Note: the PDK is modified. The flow below ran on ASAP7 with modified .lib files, in which the cells' delays, pin capacitances and power were randomly rescaled. The results are therefore not those of the original ASAP7. The other PDK files (.lef, .gds, wire RC) are unchanged.

[src/rtl/lcd_text_writer_if.sv]
// Byte-stream handshake between the text source and lcd_text_writer.
// The master offers ASCII bytes and the slave accepts them when ready.
interface lcd_text_writer_if;
   logic       char_valid;
   logic [7:0] char_data;
   logic       char_ready;

   modport master (
      output char_valid,
      output char_data,
      input  char_ready
   );

   modport slave (
      input  char_valid,
      input  char_data,
      output char_ready
   );
endinterface

[src/rtl/lcd_text_writer.sv]
// Turns an ASCII byte stream into HD44780 nibble transfers.
// Tracks a two-line cursor and re-addresses DDRAM after a wrap or a newline.
module lcd_text_writer #(
   parameter int FREQ = 50000000,
   parameter int COLS = 16
) (
   input  logic             CLK,
   input  logic             RESET,
   input  logic             initDone,
   lcd_text_writer_if.slave charIf,
   output logic             sendCommand,
   output logic [3:0]       command,
   output logic [20:0]      commandDelay,
   input  logic             commandDone,
   output logic             LCD_RS,
   output logic             cursor_line,
   output logic [5:0]       cursor_col
);
   localparam int          T1US   = FREQ / 1000000;
   localparam logic [20:0] T_HI   = 21'(10 * T1US);
   localparam logic [20:0] T_DATA = 21'(53 * T1US);
   localparam logic [6:0]  COLS_W = 7'(COLS);

   typedef enum logic [2:0] {
      WAIT_INIT, IDLE, ADDR_HI, ADDR_LO, DATA_HI, DATA_LO
   } stateType;

   stateType   state;
   logic [7:0] charByte;
   logic       pendAddr;
   logic       lastCol;

   assign lastCol = ({1'b0, cursor_col} + 7'd1) >= COLS_W;

   always_ff @(posedge CLK) begin
      if (RESET) begin
         state             <= WAIT_INIT;
         charIf.char_ready <= 1'b0;
         sendCommand       <= 1'b0;
         command           <= 4'h0;
         commandDelay      <= 21'd0;
         LCD_RS            <= 1'b0;
         cursor_line       <= 1'b0;
         cursor_col        <= 6'd0;
         pendAddr          <= 1'b0;
         charByte          <= 8'h00;
      end else begin
         case (state)
            WAIT_INIT: begin
               if (initDone) begin
                  state             <= IDLE;
                  charIf.char_ready <= 1'b1;
                  cursor_line       <= 1'b0;
                  cursor_col        <= 6'd0;
                  pendAddr          <= 1'b0;
               end
            end

            IDLE: begin
               // char_ready low while in IDLE marks the busy cycle after a newline
               if (!charIf.char_ready) begin
                  charIf.char_ready <= 1'b1;
               end else if (charIf.char_valid) begin
                  charIf.char_ready <= 1'b0;
                  charByte          <= charIf.char_data;
                  if (charIf.char_data == 8'h0A) begin
                     cursor_line <= ~cursor_line;
                     cursor_col  <= 6'd0;
                     pendAddr    <= 1'b1;
                  end else begin
                     sendCommand  <= 1'b1;
                     commandDelay <= T_HI;
                     if (pendAddr) begin
                        state   <= ADDR_HI;
                        LCD_RS  <= 1'b0;
                        command <= {1'b1, cursor_line, cursor_col[5:4]};
                     end else begin
                        state   <= DATA_HI;
                        LCD_RS  <= 1'b1;
                        command <= charIf.char_data[7:4];
                     end
                  end
               end
            end

            ADDR_HI: begin
               if (commandDone) begin
                  state        <= ADDR_LO;
                  command      <= cursor_col[3:0];
                  commandDelay <= T_DATA;
               end
            end

            ADDR_LO: begin
               if (commandDone) begin
                  state        <= DATA_HI;
                  pendAddr     <= 1'b0;
                  LCD_RS       <= 1'b1;
                  command      <= charByte[7:4];
                  commandDelay <= T_HI;
               end
            end

            DATA_HI: begin
               if (commandDone) begin
                  state        <= DATA_LO;
                  command      <= charByte[3:0];
                  commandDelay <= T_DATA;
               end
            end

            DATA_LO: begin
               if (commandDone) begin
                  state             <= IDLE;
                  sendCommand       <= 1'b0;
                  charIf.char_ready <= 1'b1;
                  if (lastCol) begin
                     cursor_col  <= 6'd0;
                     cursor_line <= ~cursor_line;
                     pendAddr    <= 1'b1;
                  end else begin
                     cursor_col <= cursor_col + 6'd1;
                  end
               end
            end

            default: state <= WAIT_INIT;
         endcase
      end
   end
endmodule

[src/flat_wrapper.sv]
// flat-port wrapper written by rule: the top's interface ports become plain ports
module lcd_text_writer_flat 
#(
   parameter int FREQ = 50000000,
   parameter int COLS = 16
)
  (CLK, RESET, initDone, sendCommand, command, commandDelay, commandDone, LCD_RS, cursor_line, cursor_col, charIf_char_valid, charIf_char_data, charIf_char_ready);
  lcd_text_writer_if charIf_i ();
  input  logic CLK;
  input  logic RESET;
  input  logic initDone;
  output logic sendCommand;
  output logic [3:0] command;
  output logic [20:0] commandDelay;
  input  logic commandDone;
  output logic LCD_RS;
  output logic cursor_line;
  output logic [5:0] cursor_col;
  input wire logic [$bits(charIf_i.char_valid)-1:0] charIf_char_valid;
  input wire logic [$bits(charIf_i.char_data)-1:0] charIf_char_data;
  output wire logic [$bits(charIf_i.char_ready)-1:0] charIf_char_ready;
  assign charIf_i.char_valid = charIf_char_valid;
  assign charIf_i.char_data = charIf_char_data;
  assign charIf_char_ready = charIf_i.char_ready;
  lcd_text_writer #(.FREQ(FREQ), .COLS(COLS)) u_core (.CLK(CLK), .RESET(RESET), .initDone(initDone), .charIf(charIf_i), .sendCommand(sendCommand), .command(command), .commandDelay(commandDelay), .commandDone(commandDone), .LCD_RS(LCD_RS), .cursor_line(cursor_line), .cursor_col(cursor_col));
endmodule
[config.mk]
export PLATFORM = asap7
export DESIGN_NAME = lcd_text_writer_flat
export DESIGN_NICKNAME = d
export VERILOG_FILES = /design/src/rtl/lcd_text_writer_if.sv /design/src/rtl/lcd_text_writer.sv /design/src/flat_wrapper.sv
export SDC_FILE = /design/constraint.sdc
export NUM_CORES = 1
export LEC_CHECK = 0
export ABC_CLOCK_PERIOD_IN_PS = 150
export BC_NLDM_LIB_FILES = /design/modified/asap7sc7p5t_AO_RVT_FF_nldm_211120.lib /design/modified/asap7sc7p5t_INVBUF_RVT_FF_nldm_220122.lib /design/modified/asap7sc7p5t_OA_RVT_FF_nldm_211120.lib /design/modified/asap7sc7p5t_SIMPLE_RVT_FF_nldm_211120.lib /design/modified/asap7sc7p5t_SEQ_RVT_FF_nldm_220123.lib
export BUFFER_PORTS_ARGS = -buffer_cell BUFx2_ASAP7_75t_R
export CAP_MARGIN = 40
export CORE_MARGIN = 2.5
export CORE_UTILIZATION = 29
export CORNER = BC
export DETAILED_ROUTE_END_ITERATION = 6
export SYNTH_ARGS = -nofsm -noshare
export SYNTH_HDL_FRONTEND = slang
export SYNTH_SLANG_ARGS = --single-unit
[constraint.sdc]
# times in ps, capacitances in fF
create_clock -name CLK -period 150 [get_ports CLK]
set_input_delay 22.5 -clock CLK [delete_from_list [all_inputs] [get_ports CLK]]
set_output_delay 22.5 -clock CLK [all_outputs]
set_load 2 [all_outputs]
[asap7_excerpts/config.mk]
# From asap7/config.mk (excerpt)
# A value set with ?= is a default, which the design's own settings replace.
export DONT_USE_CELLS          = *x1p*_ASAP7* *xp*_ASAP7*
export DONT_USE_CELLS          += SDF* ICG*
export PLACE_DENSITY ?= 0.60
export MIN_ROUTING_LAYER       ?= M2
export MIN_CLK_ROUTING_LAYER   ?= M4
export MAX_ROUTING_LAYER       ?= M7
[asap7_excerpts/tech.lef]
# From asap7/lef/asap7_tech_1x_201209.lef (excerpt)
LAYER M1
  TYPE ROUTING ;
  DIRECTION VERTICAL ;
  PITCH 0.036 ;
  WIDTH 0.018 ;
END M1
LAYER M2
  TYPE ROUTING ;
  DIRECTION HORIZONTAL ;
  WIDTH 0.018 ;
  PITCH 0.045 0.036 ;
END M2
LAYER M3
  TYPE ROUTING ;
  DIRECTION VERTICAL ;
  PITCH 0.036 ;
  WIDTH 0.018 ;
END M3
LAYER M4
  TYPE ROUTING ;
  DIRECTION HORIZONTAL ;
  PITCH 0.048 ;
  WIDTH 0.024 ;
END M4
LAYER M5
  TYPE ROUTING ;
  DIRECTION VERTICAL ;
  PITCH 0.048 ;
  WIDTH 0.024 ;
END M5
LAYER M6
  TYPE ROUTING ;
  DIRECTION HORIZONTAL ;
  PITCH 0.064 ;
  WIDTH 0.032 ;
END M6
LAYER M7
  TYPE ROUTING ;
  DIRECTION VERTICAL ;
  PITCH 0.064 ;
  WIDTH 0.032 ;
  TYPE ROUTING ;
  DIRECTION VERTICAL ;
END M7
# From asap7/lef/asap7sc7p5t_28_R_1x_220121a.lef (excerpt)
SITE asap7sc7p5t
  CLASS CORE ;
  SIZE 0.054 BY 0.270 ;
END asap7sc7p5t
[asap7_excerpts/setRC.tcl]
# From asap7/setRC.tcl (excerpt)
# Resistance in kohm and capacitance in fF, per um of wire. Final timing uses extracted values instead.
set_layer_rc -layer M2 -resistance 4.62311E-02 -capacitance 1.84542E-01
set_layer_rc -layer M3 -resistance 3.63251E-02 -capacitance 1.53955E-01
set_layer_rc -layer M4 -resistance 2.03083E-02 -capacitance 1.89434E-01
set_layer_rc -layer M5 -resistance 1.93005E-02 -capacitance 1.71593E-01
set_layer_rc -layer M6 -resistance 1.18619E-02 -capacitance 1.76146E-01
set_layer_rc -layer M7 -resistance 1.25311E-02 -capacitance 1.47030E-01
set_wire_rc -signal -resistance 3.23151E-02 -capacitance 1.73323E-01
set_wire_rc -clock -resistance 5.13971E-02 -capacitance 1.44549E-01
[asap7_excerpts/modified/cells.lib]
/* modified .lib (not the original values) */
/* An excerpt, not the whole library; the values are the modified ones that the flow read. It holds,
   for a selection of cell families, the type with the most total area after synthesis of run 1. It
   also covers part of the worst setup path after layout of run 1. Delay tables are given for some
   arcs of that path, cut to the rows and columns near its slews and loads. Further tables are
   examples, with their first few index points only. Units and nominal conditions, the same in each
   file, are given once. Other cells, attributes and tables are omitted. */
/* /design/modified/asap7sc7p5t_AO_RVT_FF_nldm_211120.lib (modified) */
library (asap7sc7p5t_AO_RVT_FF_nldm_211120) {
  delay_model : table_lookup;
  capacitive_load_unit (1,ff);
  leakage_power_unit : "1pW";
  time_unit : "1ps";
  voltage_unit : "1V";
  nom_voltage : 0.77;
  lu_table_template (delay_template_7x7_x1) {
    variable_1 : input_net_transition;
    variable_2 : total_output_net_capacitance;
  }
  cell (AO21x1_ASAP7_75t_R) {
    area : 0.08748;
    pin (Y) {
      direction : output;
      function : "(A1 * A2) + (B)";
      timing () {
        related_pin : "A1";
        timing_sense : positive_unate;
        timing_type : combinational;
        cell_fall (delay_template_7x7_x1) {
          index_1 ("20, 40");
          index_2 ("0.72, 1.44");
          values ( \
            "15.087, 16.8695", \
            "18.4958, 20.3184" \
          );
        }
      }
    }
    pin (A1) {
      direction : input;
      capacitance : 0.576607;
      rise_capacitance : 0.576607;
      fall_capacitance : 0.568785;
    }
    pin (A2) {
      direction : input;
      capacitance : 0.589781;
      rise_capacitance : 0.589781;
      fall_capacitance : 0.589621;
    }
    pin (B) {
      direction : input;
      capacitance : 0.590051;
      rise_capacitance : 0.582941;
      fall_capacitance : 0.590051;
    }
  }
  cell (AOI211x1_ASAP7_75t_R) {
    area : 0.17496;
    leakage_power () {
      value : 100.791;
    }
    pin (Y) {
      direction : output;
      function : "(!A1 * !B * !C) + (!A2 * !B * !C)";
    }
    pin (A1) {
      direction : input;
      capacitance : 0.851666;
      rise_capacitance : 0.843603;
      fall_capacitance : 0.851666;
    }
    pin (A2) {
      direction : input;
      capacitance : 0.92721;
      rise_capacitance : 0.912504;
      fall_capacitance : 0.92721;
    }
    pin (B) {
      direction : input;
      capacitance : 0.906818;
      rise_capacitance : 0.891649;
      fall_capacitance : 0.906818;
    }
    pin (C) {
      direction : input;
      capacitance : 0.985502;
      rise_capacitance : 0.985502;
      fall_capacitance : 0.983968;
    }
  }
}
/* /design/modified/asap7sc7p5t_INVBUF_RVT_FF_nldm_220122.lib (modified) */
library (asap7sc7p5t_INVBUF_RVT_FF_nldm_211120) {
  lu_table_template (delay_template_7x7_x1) {
    variable_1 : input_net_transition;
    variable_2 : total_output_net_capacitance;
  }
  power_lut_template (power_template_7x7_x1) {
    variable_1 : input_transition_time;
    variable_2 : total_output_net_capacitance;
  }
  cell (BUFx2_ASAP7_75t_R) {
    area : 0.0729;
    leakage_power () {
      value : 112.202;
    }
    pin (Y) {
      direction : output;
      function : "A";
      timing () {
        related_pin : "A";
        timing_sense : positive_unate;
        timing_type : combinational;
        cell_rise (delay_template_7x7_x1) {
          index_1 ("5, 10, 20");
          index_2 ("1.44, 2.88, 5.76");
          values ( \
            "7.95646, 9.3904, 11.9331", \
            "8.9125, 10.3428, 12.887", \
            "10.6068, 12.0281, 14.5659" \
          );
        }
      }
      internal_power () {
        related_pin : "A";
        rise_power (power_template_7x7_x1) {
          index_1 ("5, 10, 20");
          index_2 ("1.44, 2.88");
          values ( \
            "0.319936, 0.334536", \
            "0.310359, 0.323073", \
            "0.302229, 0.311111" \
          );
        }
      }
    }
    pin (A) {
      direction : input;
      capacitance : 0.525108;
      rise_capacitance : 0.525108;
      fall_capacitance : 0.524802;
    }
  }
  cell (INVx1_ASAP7_75t_R) {
    area : 0.04374;
    leakage_power () {
      value : 72.0818;
    }
    pin (Y) {
      direction : output;
      function : "!A";
      timing () {
        related_pin : "A";
        timing_sense : negative_unate;
        timing_type : combinational;
        cell_fall (delay_template_7x7_x1) {
          index_1 ("5, 10, 20, 40");
          index_2 ("1.44, 2.88, 5.76");
          values ( \
            "3.12561, 4.76738, 8.03561", \
            "3.88899, 5.57115, 8.80755", \
            "4.9785, 7.03586, 10.4121", \
            "6.37818, 9.16021, 13.3525" \
          );
        }
      }
    }
    pin (A) {
      direction : input;
      capacitance : 0.772599;
      rise_capacitance : 0.772556;
      fall_capacitance : 0.772599;
    }
  }
}
/* /design/modified/asap7sc7p5t_OA_RVT_FF_nldm_211120.lib (modified) */
library (asap7sc7p5t_OA_RVT_FF_nldm_211120) {
  lu_table_template (delay_template_7x7_x1) {
    variable_1 : input_net_transition;
    variable_2 : total_output_net_capacitance;
  }
  power_lut_template (power_template_7x7_x1) {
    variable_1 : input_transition_time;
    variable_2 : total_output_net_capacitance;
  }
  cell (OA211x2_ASAP7_75t_R) {
    area : 0.11664;
    leakage_power () {
      value : 164.805;
    }
    pin (Y) {
      direction : output;
      function : "(A1 * B * C) + (A2 * B * C)";
      timing () {
        related_pin : "A1";
        timing_sense : positive_unate;
        timing_type : combinational;
        cell_rise (delay_template_7x7_x1) {
          index_1 ("5, 10");
          index_2 ("1.44, 2.88");
          values ( \
            "15.6808, 18.0172", \
            "16.8307, 19.0897" \
          );
        }
      }
      internal_power () {
        related_pin : "C";
        when : "(!A1 * A2 * B)";
        rise_power (power_template_7x7_x1) {
          index_1 ("5, 10");
          index_2 ("1.44, 2.88");
          values ( \
            "0.268477, 0.275495", \
            "0.265987, 0.272768" \
          );
        }
      }
    }
    pin (A1) {
      direction : input;
      capacitance : 0.606106;
      rise_capacitance : 0.601036;
      fall_capacitance : 0.606106;
    }
    pin (A2) {
      direction : input;
      capacitance : 0.638869;
      rise_capacitance : 0.638475;
      fall_capacitance : 0.638869;
    }
    pin (B) {
      direction : input;
      capacitance : 0.489459;
      rise_capacitance : 0.489459;
      fall_capacitance : 0.481926;
    }
    pin (C) {
      direction : input;
      capacitance : 0.500932;
      rise_capacitance : 0.500932;
      fall_capacitance : 0.491839;
    }
  }
}
/* /design/modified/asap7sc7p5t_SIMPLE_RVT_FF_nldm_211120.lib (modified) */
library (asap7sc7p5t_SIMPLE_RVT_FF_nldm_250407) {
  lu_table_template (delay_template_7x7) {
    variable_1 : input_net_transition;
    variable_2 : total_output_net_capacitance;
  }
  cell (AND2x2_ASAP7_75t_R) {
    area : 0.08748;
    cell_leakage_power : 176.382;
    leakage_power () {
      value : 176.382;
    }
    pin (Y) {
      direction : output;
      function : "(A * B)";
      timing () {
        related_pin : "A";
        timing_sense : positive_unate;
        timing_type : combinational;
        cell_rise (delay_template_7x7) {
          index_1 ("5, 10");
          index_2 ("1.44, 2.88");
          values ( \
            "8.79588, 10.302", \
            "9.38298, 10.8877" \
          );
        }
      }
    }
    pin (A) {
      direction : input;
      capacitance : 0.503319;
      rise_capacitance : 0.503319;
      fall_capacitance : 0.49327;
    }
    pin (B) {
      direction : input;
      capacitance : 0.51354;
      rise_capacitance : 0.512764;
      fall_capacitance : 0.51354;
    }
  }
  cell (NAND2x1_ASAP7_75t_R) {
    area : 0.08748;
    cell_leakage_power : 75.2135;
    leakage_power () {
      value : 75.2135;
    }
    pin (Y) {
      direction : output;
      function : "(!A) + (!B)";
      timing () {
        related_pin : "A";
        timing_sense : negative_unate;
        timing_type : combinational;
        cell_rise (delay_template_7x7) {
          index_1 ("5, 10, 20");
          index_2 ("0.72, 1.44");
          values ( \
            "4.88561, 6.14704", \
            "5.91821, 7.18717", \
            "7.74541, 9.25527" \
          );
        }
      }
    }
    pin (A) {
      direction : input;
      capacitance : 0.895553;
      rise_capacitance : 0.895553;
      fall_capacitance : 0.867607;
    }
    pin (B) {
      direction : input;
      capacitance : 0.896856;
      rise_capacitance : 0.89552;
      fall_capacitance : 0.896856;
    }
  }
  cell (NOR2x1_ASAP7_75t_R) {
    area : 0.08748;
    cell_leakage_power : 46.3316;
    leakage_power () {
      value : 46.3316;
    }
    pin (Y) {
      direction : output;
      function : "(!A * !B)";
      timing () {
        related_pin : "A";
        timing_sense : negative_unate;
        timing_type : combinational;
        cell_rise (delay_template_7x7) {
          index_1 ("5, 10, 20");
          index_2 ("0.72, 1.44, 2.88");
          values ( \
            "4.32459, 5.52863, 7.88357", \
            "5.10138, 6.34385, 8.71057", \
            "6.10214, 7.5835, 10.2133" \
          );
        }
      }
    }
    pin (A) {
      direction : input;
      capacitance : 1.04586;
      rise_capacitance : 1.01064;
      fall_capacitance : 1.04586;
    }
    pin (B) {
      direction : input;
      capacitance : 1.06002;
      rise_capacitance : 1.06002;
      fall_capacitance : 1.05814;
    }
  }
  cell (OR2x2_ASAP7_75t_R) {
    area : 0.08748;
    pin (Y) {
      direction : output;
      function : "(A) + (B)";
      timing () {
        related_pin : "B";
        timing_sense : positive_unate;
        timing_type : combinational;
        cell_fall (delay_template_7x7) {
          index_1 ("10, 20, 40");
          index_2 ("11.52, 23.04");
          values ( \
            "20.1504, 28.8818", \
            "22.0956, 30.8232", \
            "25.2172, 33.9602" \
          );
        }
      }
    }
    pin (A) {
      direction : input;
      capacitance : 0.62579;
      rise_capacitance : 0.612047;
      fall_capacitance : 0.62579;
    }
    pin (B) {
      direction : input;
      capacitance : 0.623526;
      rise_capacitance : 0.623526;
      fall_capacitance : 0.622903;
    }
  }
  cell (OR3x1_ASAP7_75t_R) {
    area : 0.08748;
    cell_leakage_power : 77.1751;
    leakage_power () {
      value : 77.1751;
    }
    pin (Y) {
      direction : output;
      function : "(A) + (B) + (C)";
    }
    pin (A) {
      direction : input;
      capacitance : 0.712528;
      rise_capacitance : 0.712528;
      fall_capacitance : 0.711189;
    }
    pin (B) {
      direction : input;
      capacitance : 0.668374;
      rise_capacitance : 0.655591;
      fall_capacitance : 0.668374;
    }
    pin (C) {
      direction : input;
      capacitance : 0.704432;
      rise_capacitance : 0.690148;
      fall_capacitance : 0.704432;
    }
  }
  cell (TIELOx1_ASAP7_75t_R) {
    area : 0.04374;
    cell_leakage_power : 1.9185;
    leakage_power () {
      value : 1.9185;
    }
    pin (L) {
      direction : output;
      function : "0";
    }
  }
}
/* /design/modified/asap7sc7p5t_SEQ_RVT_FF_nldm_220123.lib (modified) */
library (asap7sc7p5t_SEQ_RVT_FF_nldm_220123) {
  lu_table_template (delay_template_7x7) {
    variable_1 : input_net_transition;
    variable_2 : total_output_net_capacitance;
  }
  power_lut_template (passive_power_template_7x1) {
    variable_1 : input_transition_time;
  }
  cell (DFFHQNx1_ASAP7_75t_R) {
    area : 0.2916;
    leakage_power () {
      value : 201.935;
    }
    pin (QN) {
      direction : output;
      function : "IQN";
      timing () {
        related_pin : "CLK";
        timing_sense : non_unate;
        timing_type : rising_edge;
        cell_rise (delay_template_7x7) {
          index_1 ("20, 40");
          index_2 ("2.88, 5.76");
          values ( \
            "26.1356, 31.2417", \
            "28.2132, 33.3187" \
          );
        }
      }
    }
    pin (CLK) {
      direction : input;
      capacitance : 0.454149;
      rise_capacitance : 0.450181;
      fall_capacitance : 0.454149;
      internal_power () {
        when : "(!D * !QN)";
        fall_power (passive_power_template_7x1) {
          index_1 ("5, 10");
          values ( \
            "0.598549, 0.593718" \
          );
        }
      }
    }
    pin (D) {
      direction : input;
      capacitance : 0.540574;
      rise_capacitance : 0.540574;
      fall_capacitance : 0.538753;
    }
    ff (IQN,IQNN) {
      clocked_on : "CLK";
      next_state : "!D";
    }
  }
}
Results with the modified .lib:
Yosys cells after proc, flatten, opt, wreduce, memory -nomap -nowiden:

Cells that the tools add are included.

* muxes and demuxes: 59
* eq/ne operators: 17
* bitwise operators: 1
* add/sub/neg operators: 2
* shift-type cells: 0
* div/mod/pow operators: 0
* reductions and logical operators: 18
* $lt $le $gt $ge: 1
* multiply operators: 0

Operators by type and width (number)
* 21-bit 2-to-1 mux: 5
* 21-bit one-hot mux with 3 select lines: 1
* 6-bit 2-to-1 mux: 6
* 4-bit 2-to-1 mux: 7
* 3-bit 2-to-1 mux: 9
* 1-bit 2-to-1 mux: 23
* 3-bit one-hot mux with 6 select lines: 1
* 6-bit one-hot mux with 3 select lines: 1
* 4-bit one-hot mux with 4 select lines: 1
* 8-bit AND reduction: 2
* 2-bit != test, second input constant: 7
* 7-bit AND reduction: 2
* 6-bit AND reduction: 2
* 5-bit AND reduction: 2
* 8-bit by 4-bit == test with 1-bit output, second input constant: 1
* 2-bit by 1-bit != test with 1-bit output, second input constant: 4
* 4-bit nonzero test: 2
* 6-bit by 1-bit adder with 7-bit output, second input constant: 1
* 7-bit by 5-bit greater-or-equal comparator with 1-bit output, second input constant: 1
* 6-bit by 1-bit adder with 6-bit output, second input constant: 1
* 3-bit by 2-bit == test with 1-bit output, second input constant: 2
* 3-bit == test, second input constant: 2
* 1-bit one-hot mux with 3 select lines: 2
* 3-bit AND reduction: 2
* other kinds (8): 11

* input port bits: 13
* latch bits: 0
* logic and storage cells: 108
* RAM bits: 0
* register bits: 47
* output and inout port bits: 35
* bits in read-only memories: 0
* memories kept: 0

Longest topological paths before layout:

Gate-level depths: netlist of run 1.

* word-level depth: 5
* mapped depth: 8
* depth with buffers taken out: 5

Worst setup path after synthesis of run 1:

No wires, ideal clock.

* path type: register -> register
* start: reg u_core.state[2]
* end: reg u_core.charByte[2]
* setup slack: 35.8 ps
* cell stages (with the launch flop): 9
* required time: 141.6 ps
* buffers on the path: 3
* arrival time: 105.8 ps
* period minus slack after synthesis: 114.2 ps
* cells stage by stage: DFFHQNx1 INVx1 OR3x1 BUFx3 OR2x2 BUFx4f BUFx4f NAND2x1 OA211x2

* longest elaborated chain between the ends: 2

Ends and longest elaborated chain
* start, declared: RTL line lcd_text_writer.sv:28 `stateType state;`
* start signal, assigned: RTL line lcd_text_writer.sv:37 `state <= WAIT_INIT;`
* start signal, assigned: RTL line lcd_text_writer.sv:51 `state <= IDLE;`
* start signal, assigned: RTL line lcd_text_writer.sv:74 `state <= ADDR_HI;`
* 3-bit by 1-bit == test with 1-bit output: RTL line lcd_text_writer.sv:48 `case (state)`
* 3-bit AND reduction (no line)
* end signal, assigned: RTL line lcd_text_writer.sv:65 `charByte <= charIf.char_data;`
* end, declared: RTL line lcd_text_writer.sv:29 `logic [7:0] charByte;`

Every way passes these cells.
A chain may end at the register's enable or synchronous reset.

Worst setup path in the final report of run 1:

* start: reg u_core.state[2]
* end: reg u_core.commandDelay[9]

* longest elaborated chain between the ends: 4
* elaborated cells on any way between the ends: 13
* those cells by class: 9 x eq/ne; 1 x mux; 3 x reduce/logical

Ends and longest elaborated chain
* 3-bit by 2-bit == test with 1-bit output or 3-bit == test (tied branches): RTL line lcd_text_writer.sv:48
* 2-bit OR reduction (no line)
* 2-bit by 1-bit != test with 1-bit output (no line) or 3-bit nonzero test (tied branches)
* 6-bit AND reduction (no line)
* end signal, assigned: RTL line lcd_text_writer.sv:41 `commandDelay <= 21'd0;`
* end signal, assigned: RTL line lcd_text_writer.sv:72 `commandDelay <= T_HI;`
* end signal, assigned: RTL line lcd_text_writer.sv:90 `commandDelay <= T_DATA;`
* end, declared: RTL line lcd_text_writer.sv:13 `output logic [20:0] commandDelay,`

Several ways; a longest one is shown, not always the timed one.

The excerpt's cells in the synthesized netlist of run 1:

Instances and area
* DFFHQNx1: number 27, total area 7.873 um^2
* OA211x2: number 15, total area 1.750 um^2
* BUFx2: number 23, total area 1.677 um^2
* AOI211x1: number 9, total area 1.575 um^2
* NAND2x1: number 17, total area 1.487 um^2
* INVx1: number 29, total area 1.268 um^2
* AND2x2: number 9, total area 0.787 um^2
* AO21x1: number 9, total area 0.787 um^2
* OR3x1: number 9, total area 0.787 um^2
* NOR2x1: number 4, total area 0.350 um^2
* OR2x2: number 4, total area 0.350 um^2
* TIELOx1: number 1, total area 0.044 um^2
* types not in the excerpt (19): number 59, total area 7.028 um^2
* total: number 215, total area 25.763 um^2

Worst setup path after layout of run 1, arc by arc:

With extracted wires. A load is pins plus wire; the timer also models wire resistance, so a delay can differ from the table's value at that load.

* path type: register -> register
* launch clock arrival: 23.1 ps

Arc by arc
* DFFHQNx1: timing arc CLK -> QN, transitions rise -> rise, input wire delay 0.0 ps, slew at the input 20.1 ps, output load 4.03 fF, arc delay 28.1 ps
* INVx1: timing arc A -> Y, transitions rise -> fall, input wire delay 0.2 ps, slew at the input 18.7 ps, output load 4.99 fF, arc delay 9.1 ps
* OR3x1: timing arc B -> Y, transitions fall -> fall, input wire delay 0.4 ps, slew at the input 14.4 ps, output load 8.51 fF, arc delay 26.2 ps
* OR2x2: timing arc B -> Y, transitions fall -> fall, input wire delay 0.6 ps, slew at the input 31.6 ps, output load 15.06 fF, arc delay 25.2 ps
* AO21x1: timing arc A1 -> Y, transitions fall -> fall, input wire delay 0.8 ps, slew at the input 29.4 ps, output load 0.97 fF, arc delay 17.3 ps
* AOI211x1: timing arc A2 -> Y, transitions fall -> rise, input wire delay 0.1 ps, slew at the input 7.2 ps, output load 0.58 fF, arc delay 7.5 ps

* arrival time: 138.5 ps
* required time: 165.8 ps
* setup slack: 27.3 ps

Results with the modified .lib:
==> flow_summary.toml, run 1 <==
[final_layout]
postLayoutCellArea_um2 = 28.9
mostFrequentLayoutCells = "38 x BUFx2, 29 x INVx1, 27 x DFFHQNx1"
antennaDiodeCount = 0
multi_input_area_um2 = 14.0
stdcell_count = 306
regArea_um2 = 7.87
nNetsFinal = 252
mostFrequentLayoutCell = "BUFx2"
layout-drive-gt1-share_pct = 37.0
synthToLayoutAreaGrowth_pct = 12.2
nFillCells = 437

[global_route]
grt_pass1_vias = 1770
grtUsageTotal_pct = 3.37
grt_overflow_total = 0
grt_max_degree = 19
grt_first_pass_wirelength_um = 921

[timing]
max_slew_margin_pct = 85.7
rsz0062_at_grt = "false"
hold_violations = 0
clock.fmax_ghz = 8.15
clock_skew_ps = 3.12
worstMarginPinSlew_ps = 45.6
fin_crit_sh_pct = 81.8
period_needed_ps = 123
worst_slack_ps = 27.3
tns_ps = 0
setup_viol = 0
slew_violations = 0

[logic_synthesis]
syn_inst = 215
async_flop_share_pct = 0
syn_area_per_cell_um2 = 0.120
yosysSeqAreaShare_pct = 30.6
synth_cell_types = 31
yosysWarnings = 1
synth_area_um2 = 25.8
synth_seq_cells = 27
synth_ff_type = "DFFHQNx1"

[placed_design]
dpl_cell_area_um2 = 28.6
place_congestion = 0.551
port_buffers = 34
hpwl_um = 495
dp_cells = 302
pre_cts_slack_ps = 28.8

[outcome]
status = "finished clean"

[clock_network]
cts_buffers = 3
cts_root_buffer = "BUFx2"
post_cts_resized = 0
h-tree-depth = 1
cts_tree = "built"
cts_buffer_depth = 2
clock_sinks = 27
cts.hold.buffers_added = 0
cts_setup_buffers = 0
insertion_delay_ps = 23
clkTransAtPathRegs_ps = 20

[setup_path]
end_kind = "flop"
cp-startpoint = "u_core.state[2]$_SDFFE_PP0P_"
r2r-start = "u_core.state[2]$_SDFFE_PP0P_"
r2r-end = "u_core.commandDelay[9]$_SDFFE_PP0P_"
worstSetupStartpointType = "flop"
rr_worst_depth = 5
cp_max_fo = 18
crit_path_end = "u_core.commandDelay[9]$_SDFFE_PP0P_"
cp.arrival_ps = 139
required_ps = 166
ff2ff_setup_slack_ps = 27
critPathKind = "flop to flop"

[floorplan]
core_area_um2 = 85.8
dieHeight_um = 14.4
die_area_um2 = 208
pin_count = 48
die_w_um = 14.4
fp-row-count = 34
initial_core_util_pct = 30.0

[routing]
wl_per_cell_um = 1.93
drc = 0
first_pass_iters = 3
final_antenna_net_count = 0
viasPerCell = 6.10
drt_iter0_drc = 32
vias = 1867
wl_um = 591

[power]
internal-power_uw = 745
powerDensity_nw_per_um2 = 43600
total_power_uw = 1260
switching_share_pct = 40.8
p_seq_share_pct = 29.6
pwr-share-clk_pct = 9.9
p_switching_uw = 513
leakage_uw = 0.0238
p_comb_share_pct = 60.5
vdd_ir_drop_max_mv = 8.45

[min_path]
hp-class = "primary input to flop"

[run]
maxCapViolCount = 0
-- registers in the layout, summed over array words and instances (netlist names) --
name	cells
u_core.cursor_line	1
u_core.pendAddr	1
u_core.charIf.char_ready	1
u_core.LCD_RS	1
u_core.charByte	8
u_core.sendCommand	1
u_core.cursor_col	4
u_core.state	3
u_core.command	4
u_core.commandDelay	3
-- critical path, stage by stage (launching register included) --
cell	delay (ps)
DFFHQNx1	28
INVx1	9
OR3x1	26
OR2x2	25
AO21x1	17
AOI211x1	8
-- cell usage after synthesis (all sizes together) (3+ instances only) --
| library cell | number | area share [%] |
|---|---|---|
| OA31 | 3 | 2.5 |
| OAI21 | 5 | 2.3 |
| AO21 | 9 | 3.1 |
| NOR2 | 4 | 1.4 |
| AND2 | 9 | 3.1 |
| OR3 | 9 | 3.1 |
| OA21 | 9 | 3.6 |
| BUF | 31 | 9.7 |
| OR2 | 4 | 1.4 |
| AND4 | 5 | 2.0 |
| OA211 | 15 | 6.8 |
| AOI211 | 9 | 6.1 |
| DFFHQN | 27 | 31 |
| AND3 | 7 | 2.4 |
| OR4 | 6 | 2.4 |
| INV | 30 | 5.1 |
| NAND2 | 17 | 5.8 |
| AOI21 | 3 | 1.4 |
-- worst min-delay path by stage --
stage | from | endpoint | slack, ps | depth (start not counted)
floorplan | RESET | u_core.cursor_line$_SDFFE_PP0P_ | 22 | 1
global placement | u_core.commandDelay[9]$_SDFFE_PP0P_ | u_core.commandDelay[9]$_SDFFE_PP0P_ | 25 | 1
detailed placement | u_core.commandDelay[9]$_SDFFE_PP0P_ | u_core.commandDelay[9]$_SDFFE_PP0P_ | 25 | 1
CTS | RESET | u_core.cursor_col[3]$_SDFFE_PP0P_ | 13 | 2
global route | RESET | u_core.cursor_col[3]$_SDFFE_PP0P_ | 13 | 2
finish | RESET | u_core.cursor_col[3]$_SDFFE_PP0P_ | 13 | 2
-- layer usage --
metal	vias up	wire length [um]	track usage, %	part of all wire [%]
M1	765	-	-	-
M4	25	60	2.00	10
M2	986	247	7.16	42
M6	0	0	0	0
M7	-	0	0	0
M3	91	247	6.06	42
M5	0	35	1.33	5.9
-- logic make-up after synthesis --
family                 after synthesis  synth area share (%)
AOI/OAI and AO/OA                   63                  31.8
and+or+nand+nor                     63                  22.6
buffers and inverters               61                  14.8
other                                1                 0.170
DFF                                 27                  30.6
-- area by class of cell --
| cell class | count | share of cell area [%] |
|---|---|---|
| inverter | 30 | 4.59 |
| multi-input combinational | 126 | 48.5 |
| tap | 68 | 6.86 |
| tie | 13 | 1.97 |
| clock buffer | 4 | 1.01 |
| timing repair buffer | 38 | 9.79 |
| sequential | 27 | 27.2 |
-- stage by stage --
stage | utilization, % | hold slack [ps]
6_report | 33.7 | 12.5
5_1_grt | 33.7 | 13.3
4_1_cts | 33.7 | 13.4
3_5_place_dp | 33.4 | 24.8
3_3_place_gp | 33.4 | 25.4
2_1_floorplan | - | 21.7
-- power groups by stage --
| stage | combinational [uW] | sequential [uW] | clock (uW) |
|---|---|---|---|
| floorplan | 687 | 364 | 0 |
| global placement | 762 | 383 | 0 |
| detailed placement | 764 | 383 | 0 |
| CTS | 767 | 373 | 128 |
| global route | 800 | 378 | 133 |
| finish | 761 | 373 | 124 |
No activity file was read; power rests on OpenSTA's default activity.
==> run 2: changes to the inputs <==
--- a/config.mk
+++ b/config.mk
@@ -5,7 +5,7 @@
 export SDC_FILE = /design/constraint.sdc
 export NUM_CORES = 1
 export LEC_CHECK = 0
-export ABC_CLOCK_PERIOD_IN_PS = 150
+export ABC_CLOCK_PERIOD_IN_PS = 100
 export BC_NLDM_LIB_FILES = /design/modified/asap7sc7p5t_AO_RVT_FF_nldm_211120.lib /design/modified/asap7sc7p5t_INVBUF_RVT_FF_nldm_220122.lib /design/modified/asap7sc7p5t_OA_RVT_FF_nldm_211120.lib /design/modified/asap7sc7p5t_SIMPLE_RVT_FF_nldm_211120.lib /design/modified/asap7sc7p5t_SEQ_RVT_FF_nldm_220123.lib
 export BUFFER_PORTS_ARGS = -buffer_cell BUFx2_ASAP7_75t_R
 export CAP_MARGIN = 40
==> constraint.sdc (replaced) <==
# times in ps, capacitances in fF
create_clock -name CLK -period 100 [get_ports CLK]
set_input_delay 15 -clock CLK [delete_from_list [all_inputs] [get_ports CLK]]
set_output_delay 15 -clock CLK [all_outputs]
set_load 2 [all_outputs]
Results with the modified .lib:
==> run 2 against run 1 <==
Critical path depth increased by 2. Highest routed layer unchanged. Largest cell class unchanged. Clock power grew 46%. The run now ends with negative setup slack unresolved. Cell count is 19% higher. Critical path type unchanged. Combinational power increased by 130%.
==> flow_summary.toml, run 2 (same netlist as run 1, synthesis figures left out) <==
[global_route]
gr-usage-m4_pct = 2.02
grt_max_degree = 16
grt.busiest_layer = "M2"
grt_overflow_total = 0
grt_use_m2_pct = 8.19
grtUsageTotal_pct = 3.63
grt_first_pass_wirelength_mm = 1.00
grt_pass1_vias = 1984
use_m3_pct = 6.49

[timing]
hold_slack_ps = 8.85
worstMarginPinSlew_ps = 31.4
period_needed_ps = 106
setup_viol = 19
clock_skew_ps = 3.21
fin_crit_sh_pct = 106
worst_slack_ps = -6.38
max_slew_margin_pct = 90.2
rsz0062_at_grt = "true"
slew_violations = 0
clock.fmax_ghz = 9.40
hold_violations = 0

[floorplan]
pin_count = 48
initial_core_util_pct = 30.0
core_area_um2 = 85.8
die_area_um2 = 208
fp-row-count = 34
dieHeight_um = 14.4
die_w_um = 14.4

[final_layout]
largest_reg_flops = 8
regMostFlops = "u_core.charByte"
layout-drive-gt1-share_pct = 54.7
mostFrequentLayoutCell = "BUFx3"
reg_top3 = "u_core.charByte: 8 flops, u_core.command: 4 flops, u_core.cursor_col: 4 flops"
antennaDiodeCount = 0
synthToLayoutAreaGrowth_pct = 36.7
nNetsFinal = 310
mostFrequentLayoutCells = "50 x BUFx3, 38 x BUFx2, 26 x INVx1, 26 x DFFHQNx1, 15 x OA211x2"

[setup_path]
end_kind = "flop"
r2r-start = "u_core.state[0]$_SDFFE_PP0P_"
critPathKind = "flop to flop"
ff2ff_setup_slack_ps = -6
cp.arrival_ps = 125
worstSetupStartpointType = "flop"
rr_worst_depth = 7
r2r-end = "u_core.charByte[4]$_SDFFE_PP0P_"
cp_max_fo = 8
required_ps = 119

[clock_network]
cts_root_buffer = "BUFx2"
clkTransAtPathRegs_ps = 21
h-tree-depth = 1
cts_buffer_depth = 2
cts_tree = "built"
clock_sinks = 27
insertion_delay_ps = 24
cts.hold.buffers_added = 0
cts_buffers = 3

[outcome]
status = "complete, but fails checks"
violations = "negative setup slack"

[placed_design]
hpwl_um = 542
port_buffers = 34
place_congestion = 0.545

[power]
pwr-share-clk_pct = 7.3
total_power_uw = 2480
internal-power_uw = 1600
p_switching_uw = 884
powerDensity_nw_per_um2 = 70500
vdd_ir_drop_max_mv = 15.4
leakage_uw = 0.0336
p_comb_share_pct = 70.7
switching_share_pct = 35.6
p_seq_share_pct = 22.0

[routing]
vias = 2109
drc = 0
first_pass_iters = 3
wl_um = 656
final_antenna_net_count = 0
wl_per_cell_um = 1.80
viasPerCell = 5.79
drt_iter0_drc = 29

[min_path]
hold_depth = 3
hp-class = "primary input to flop"
whs_endpoint = "u_core.cursor_col[3]$_SDFFE_PP0P_"
min_from = "RESET"

[run]
maxCapViolCount = 0
[run 2: cell count changes in the layout (fill, tap and decap cells not counted), sizes merged]
cell,before,now
BUF,42,99
INV,30,31
[run 2: timing repair]
| item | CTS | global route |
|---|---|---|
| setup buffers | 6 | 4 |
| gates cloned | 1 | 0 |
| pin swaps | 16 | 12 |
| endpoints found under the setup margin | 19 | 24 |
| resized for setup | 4 | 11 |
[run 2: area by class of cell]
type	instances	area [um^2]
clock inverter	1	0.0583
sequential	27	7.89
fill	471	50.5
inverter	30	1.39
multi-input combinational	126	14.6
clock buffer	3	0.219
tie	13	0.569
timing repair buffer	96	8.53
tap	68	1.98
[run 2: how the worst max path moves through the flow]
stage               cells past startpoint                             endpoint                         start
floorplan                               8      u_core.charByte[2]$_SDFFE_PP0P_  u_core.state[2]$_SDFFE_PP0P_
global placement                        5  u_core.commandDelay[8]$_SDFFE_PP0P_  u_core.state[2]$_SDFFE_PP0P_
detailed placement                      5  u_core.commandDelay[8]$_SDFFE_PP0P_  u_core.state[2]$_SDFFE_PP0P_
CTS                                     5       u_core.command[3]$_SDFFE_PP0P_  u_core.state[2]$_SDFFE_PP0P_
global route                            5       u_core.command[1]$_SDFFE_PP0P_  u_core.state[2]$_SDFFE_PP0P_
finish                                  7      u_core.charByte[4]$_SDFFE_PP0P_  u_core.state[0]$_SDFFE_PP0P_
[run 2: per-layer routing]
metal | wire [um] | share of wire, %
M6 | 0 | 0
M7 | 0 | 0
M5 | 34 | 5.2
M2 | 269 | 41
M3 | 282 | 43
M4 | 69 | 11
[run 2: worst max-delay path, cell delays in order (launching register included)]
cell and delay (ps):
DFFHQNx1 22, BUFx6f 10, BUFx6f 8, OR3x1 15, OR2x2 14, BUFx6f 9
NAND2x2 4, OA211x2 15
[run 2: per-stage QoR]
step / worst slack, ps / cell area (um^2) / instances / setup TNS (ps) / utilization, %
2_1_floorplan: -7.90 / 26.9 / 227 / -54.7 / -
3_3_place_gp: -7.07 / 33.5 / 350 / -72.3 / 39.0
3_5_place_dp: -8.06 / 33.5 / 350 / -85.6 / 39.0
4_1_cts: -3.47 / 34.5 / 361 / -41.6 / 40.3
5_1_grt: -9.72 / 35.2 / 364 / -152 / 41.1
6_report: -6.38 / 35.2 / 364 / -93.7 / 41.1
[run 2: power groups by stage]
stage	clock, uW	combinational, uW	sequential (uW)
2_1_floorplan	0	1080	552
3_3_place_gp	0	1580	561
3_5_place_dp	0	1590	562
4_1_cts	187	1690	546
5_1_grt	194	1830	554
6_report	181	1750	547
==> run 3: changes to the inputs <==
--- a/config.mk
+++ b/config.mk
@@ -13,6 +13,7 @@
 export CORE_UTILIZATION = 29
 export CORNER = BC
 export DETAILED_ROUTE_END_ITERATION = 6
+export MAX_ROUTING_LAYER = M5
 export SYNTH_ARGS = -nofsm -noshare
 export SYNTH_HDL_FRONTEND = slang
 export SYNTH_SLANG_ARGS = --single-unit
Results with the modified .lib:
==> run 3 against run 2 <==
The run still ends with negative setup slack unresolved. Clock-buffer cell count stayed put. Critical path depth fell by 2. Die area did not move. Worst setup slack worse by 2.6 ps. Critical path type unchanged. Critical endpoint is now u_core.command[3]$_SDFFE_PP0P_.
==> flow_summary.toml, run 3 (same netlist as run 1, synthesis figures left out) <==
[final_layout]
layout-drive-gt1-share_pct = 54.1
regMostFlops = "u_core.charByte"
fin_util_pct = 40.9
antennaDiodeCount = 0
stdcell_count = 364
mostFrequentLayoutCells = "51 x BUFx3, 38 x BUFx2, 26 x INVx1, 26 x DFFHQNx1, 15 x OA211x2"
reg_top3 = "u_core.charByte: 8 flops, u_core.command: 4 flops, u_core.cursor_col: 4 flops"
nNetsFinal = 310
largest_reg_flops = 8
synthToLayoutAreaGrowth_pct = 36.2
mostFrequentLayoutCell = "BUFx3"

[clock_network]
cts_buffer_depth = 2
cts_root_buffer = "BUFx2"
cts.hold.buffers_added = 0
insertion_delay_ps = 24
clkTransAtPathRegs_ps = 23
cts_buffers = 3
cts_tree = "built"
h-tree-depth = 1
clock_sinks = 27

[placed_design]
dp_cells = 351
port_buffers = 34
place_congestion = 0.591
pre_cts_slack_ps = -7.99
hpwl_um = 537

[floorplan]
dieHeight_um = 14.4
initial_core_util_pct = 30.0
fp-row-count = 34
core_area_um2 = 85.8
die_w_um = 14.4
pin_count = 48
die_area_um2 = 208

[min_path]
hp-class = "primary input to flop"
hold_depth = 3
whs_endpoint = "u_core.state[1]$_SDFFE_PP0P_"
min_from = "RESET"

[outcome]
violations = "negative setup slack"
status = "complete, but fails checks"

[global_route]
grtUsageTotal_pct = 4.68
grt_max_degree = 16
grt_overflow_total = 0
grt_pass1_vias = 1937
grt_first_pass_wirelength_um = 989

[power]
vdd_ir_drop_max_mv = 15.7
leakage_uw = 0.0333
powerDensity_nw_per_um2 = 70300

[timing]
clock_skew_ps = 3.57
hold_violations = 0
rsz0062_at_grt = "true"
worst_slack_ps = -9.00
slew_violations = 0
clock.fmax_ghz = 9.17
max_slew_margin_pct = 89.9
period_needed_ps = 109
setup_viol = 21
fin_crit_sh_pct = 109
worstMarginPinSlew_ps = 32.2

[setup_path]
worstSetupStartpointType = "flop"
cp.arrival_ps = 127
r2r-end = "u_core.command[3]$_SDFFE_PP0P_"
end_kind = "flop"
ff2ff_setup_slack_ps = -9
cp_max_fo = 8
r2r-start = "u_core.state[2]$_SDFFE_PP0P_"
required_ps = 118
critPathKind = "flop to flop"
rr_worst_depth = 5

[routing]
drc = 0
wl_per_cell_um = 1.81
first_pass_iters = 3
drt_iter0_drc = 33
final_antenna_net_count = 0
vias = 2143
viasPerCell = 5.89
wl_um = 659

[run]
maxCapViolCount = 0
==> run 3: changes by cell type in the layout (fill, tap and decap cells not counted) <==
| cell | before | now |
|---|---|---|
| AND3x1 | 6 | 7 |
| AND3x2 | 1 | 0 |
| BUFx3 | 50 | 51 |
| BUFx6f | 11 | 10 |
| NAND2x1 | 9 | 10 |
| NAND2x2 | 8 | 7 |
==> run 3: how the worst max path moves through the flow <==
stage                                                to                    startpoint
CTS                      u_core.command[3]$_SDFFE_PP0P_  u_core.state[2]$_SDFFE_PP0P_
detailed placement  u_core.commandDelay[8]$_SDFFE_PP0P_  u_core.state[2]$_SDFFE_PP0P_
finish                   u_core.command[3]$_SDFFE_PP0P_  u_core.state[2]$_SDFFE_PP0P_
global placement    u_core.commandDelay[8]$_SDFFE_PP0P_  u_core.state[2]$_SDFFE_PP0P_
global route             u_core.command[0]$_SDFFE_PP0P_  u_core.state[0]$_SDFFE_PP0P_
floorplan               u_core.charByte[2]$_SDFFE_PP0P_  u_core.state[2]$_SDFFE_PP0P_
==> run 3: layout make-up <==
class                      count  area (um^2)
timing repair buffer          96         8.47
multi-input combinational    126         14.5
sequential                    27         7.89
fill                         441         50.7
tie                           13        0.569
clock inverter                 1       0.0583
inverter                      30         1.39
tap                           68         1.98
clock buffer                   3        0.219
==> run 3: worst max-delay path: stages, from the launching register on <==
cell,delay [ps]
DFFHQNx2,32
BUFx6f,11
OR3x1,12
OA21x2,14
OA211x2,24
AOI211x1,8
==> run 3: report_power, final <==
part | total [uW] | switching (uW) | internal (uW)
Clock | 180 | 119 | 61.5
Combinational | 1740 | 689 | 1050
Sequential | 549 | 75.0 | 474
==> run 3: what timing repair did <==
item,4_1_cts,5_1_grt
setup buffers,4,5
gates resized for setup,3,9
gates cloned,0,1
endpoints found under the setup margin,21,24
pin swaps,7,18
==> run 3: layer usage <==
layer | up-vias | part of all wire, % | wire, um | global-route usage, %
M4 | 22 | 11 | 72 | 2.08
M7 | - | 0 | 0 | -
M5 | 0 | 4.7 | 31 | 0.971
M6 | 0 | 0 | 0 | -
M3 | 105 | 42 | 279 | 6.22
M2 | 1135 | 42 | 275 | 8.38
M1 | 881 | - | - | -
==> run 3: per-stage QoR <==
step | power, uW | hold WS, ps | TNS, ps | instance area (um^2)
floorplan | 1640 | 14.2 | -54.7 | 26.9
global placement | 2150 | 24.5 | -80.5 | 33.5
detailed placement | 2150 | 25.4 | -85.6 | 33.5
CTS | 2410 | 8.69 | -68.7 | 34.3
global route | 2560 | 8.16 | -143 | 35.1
finish | 2470 | 8.67 | -110 | 35.1
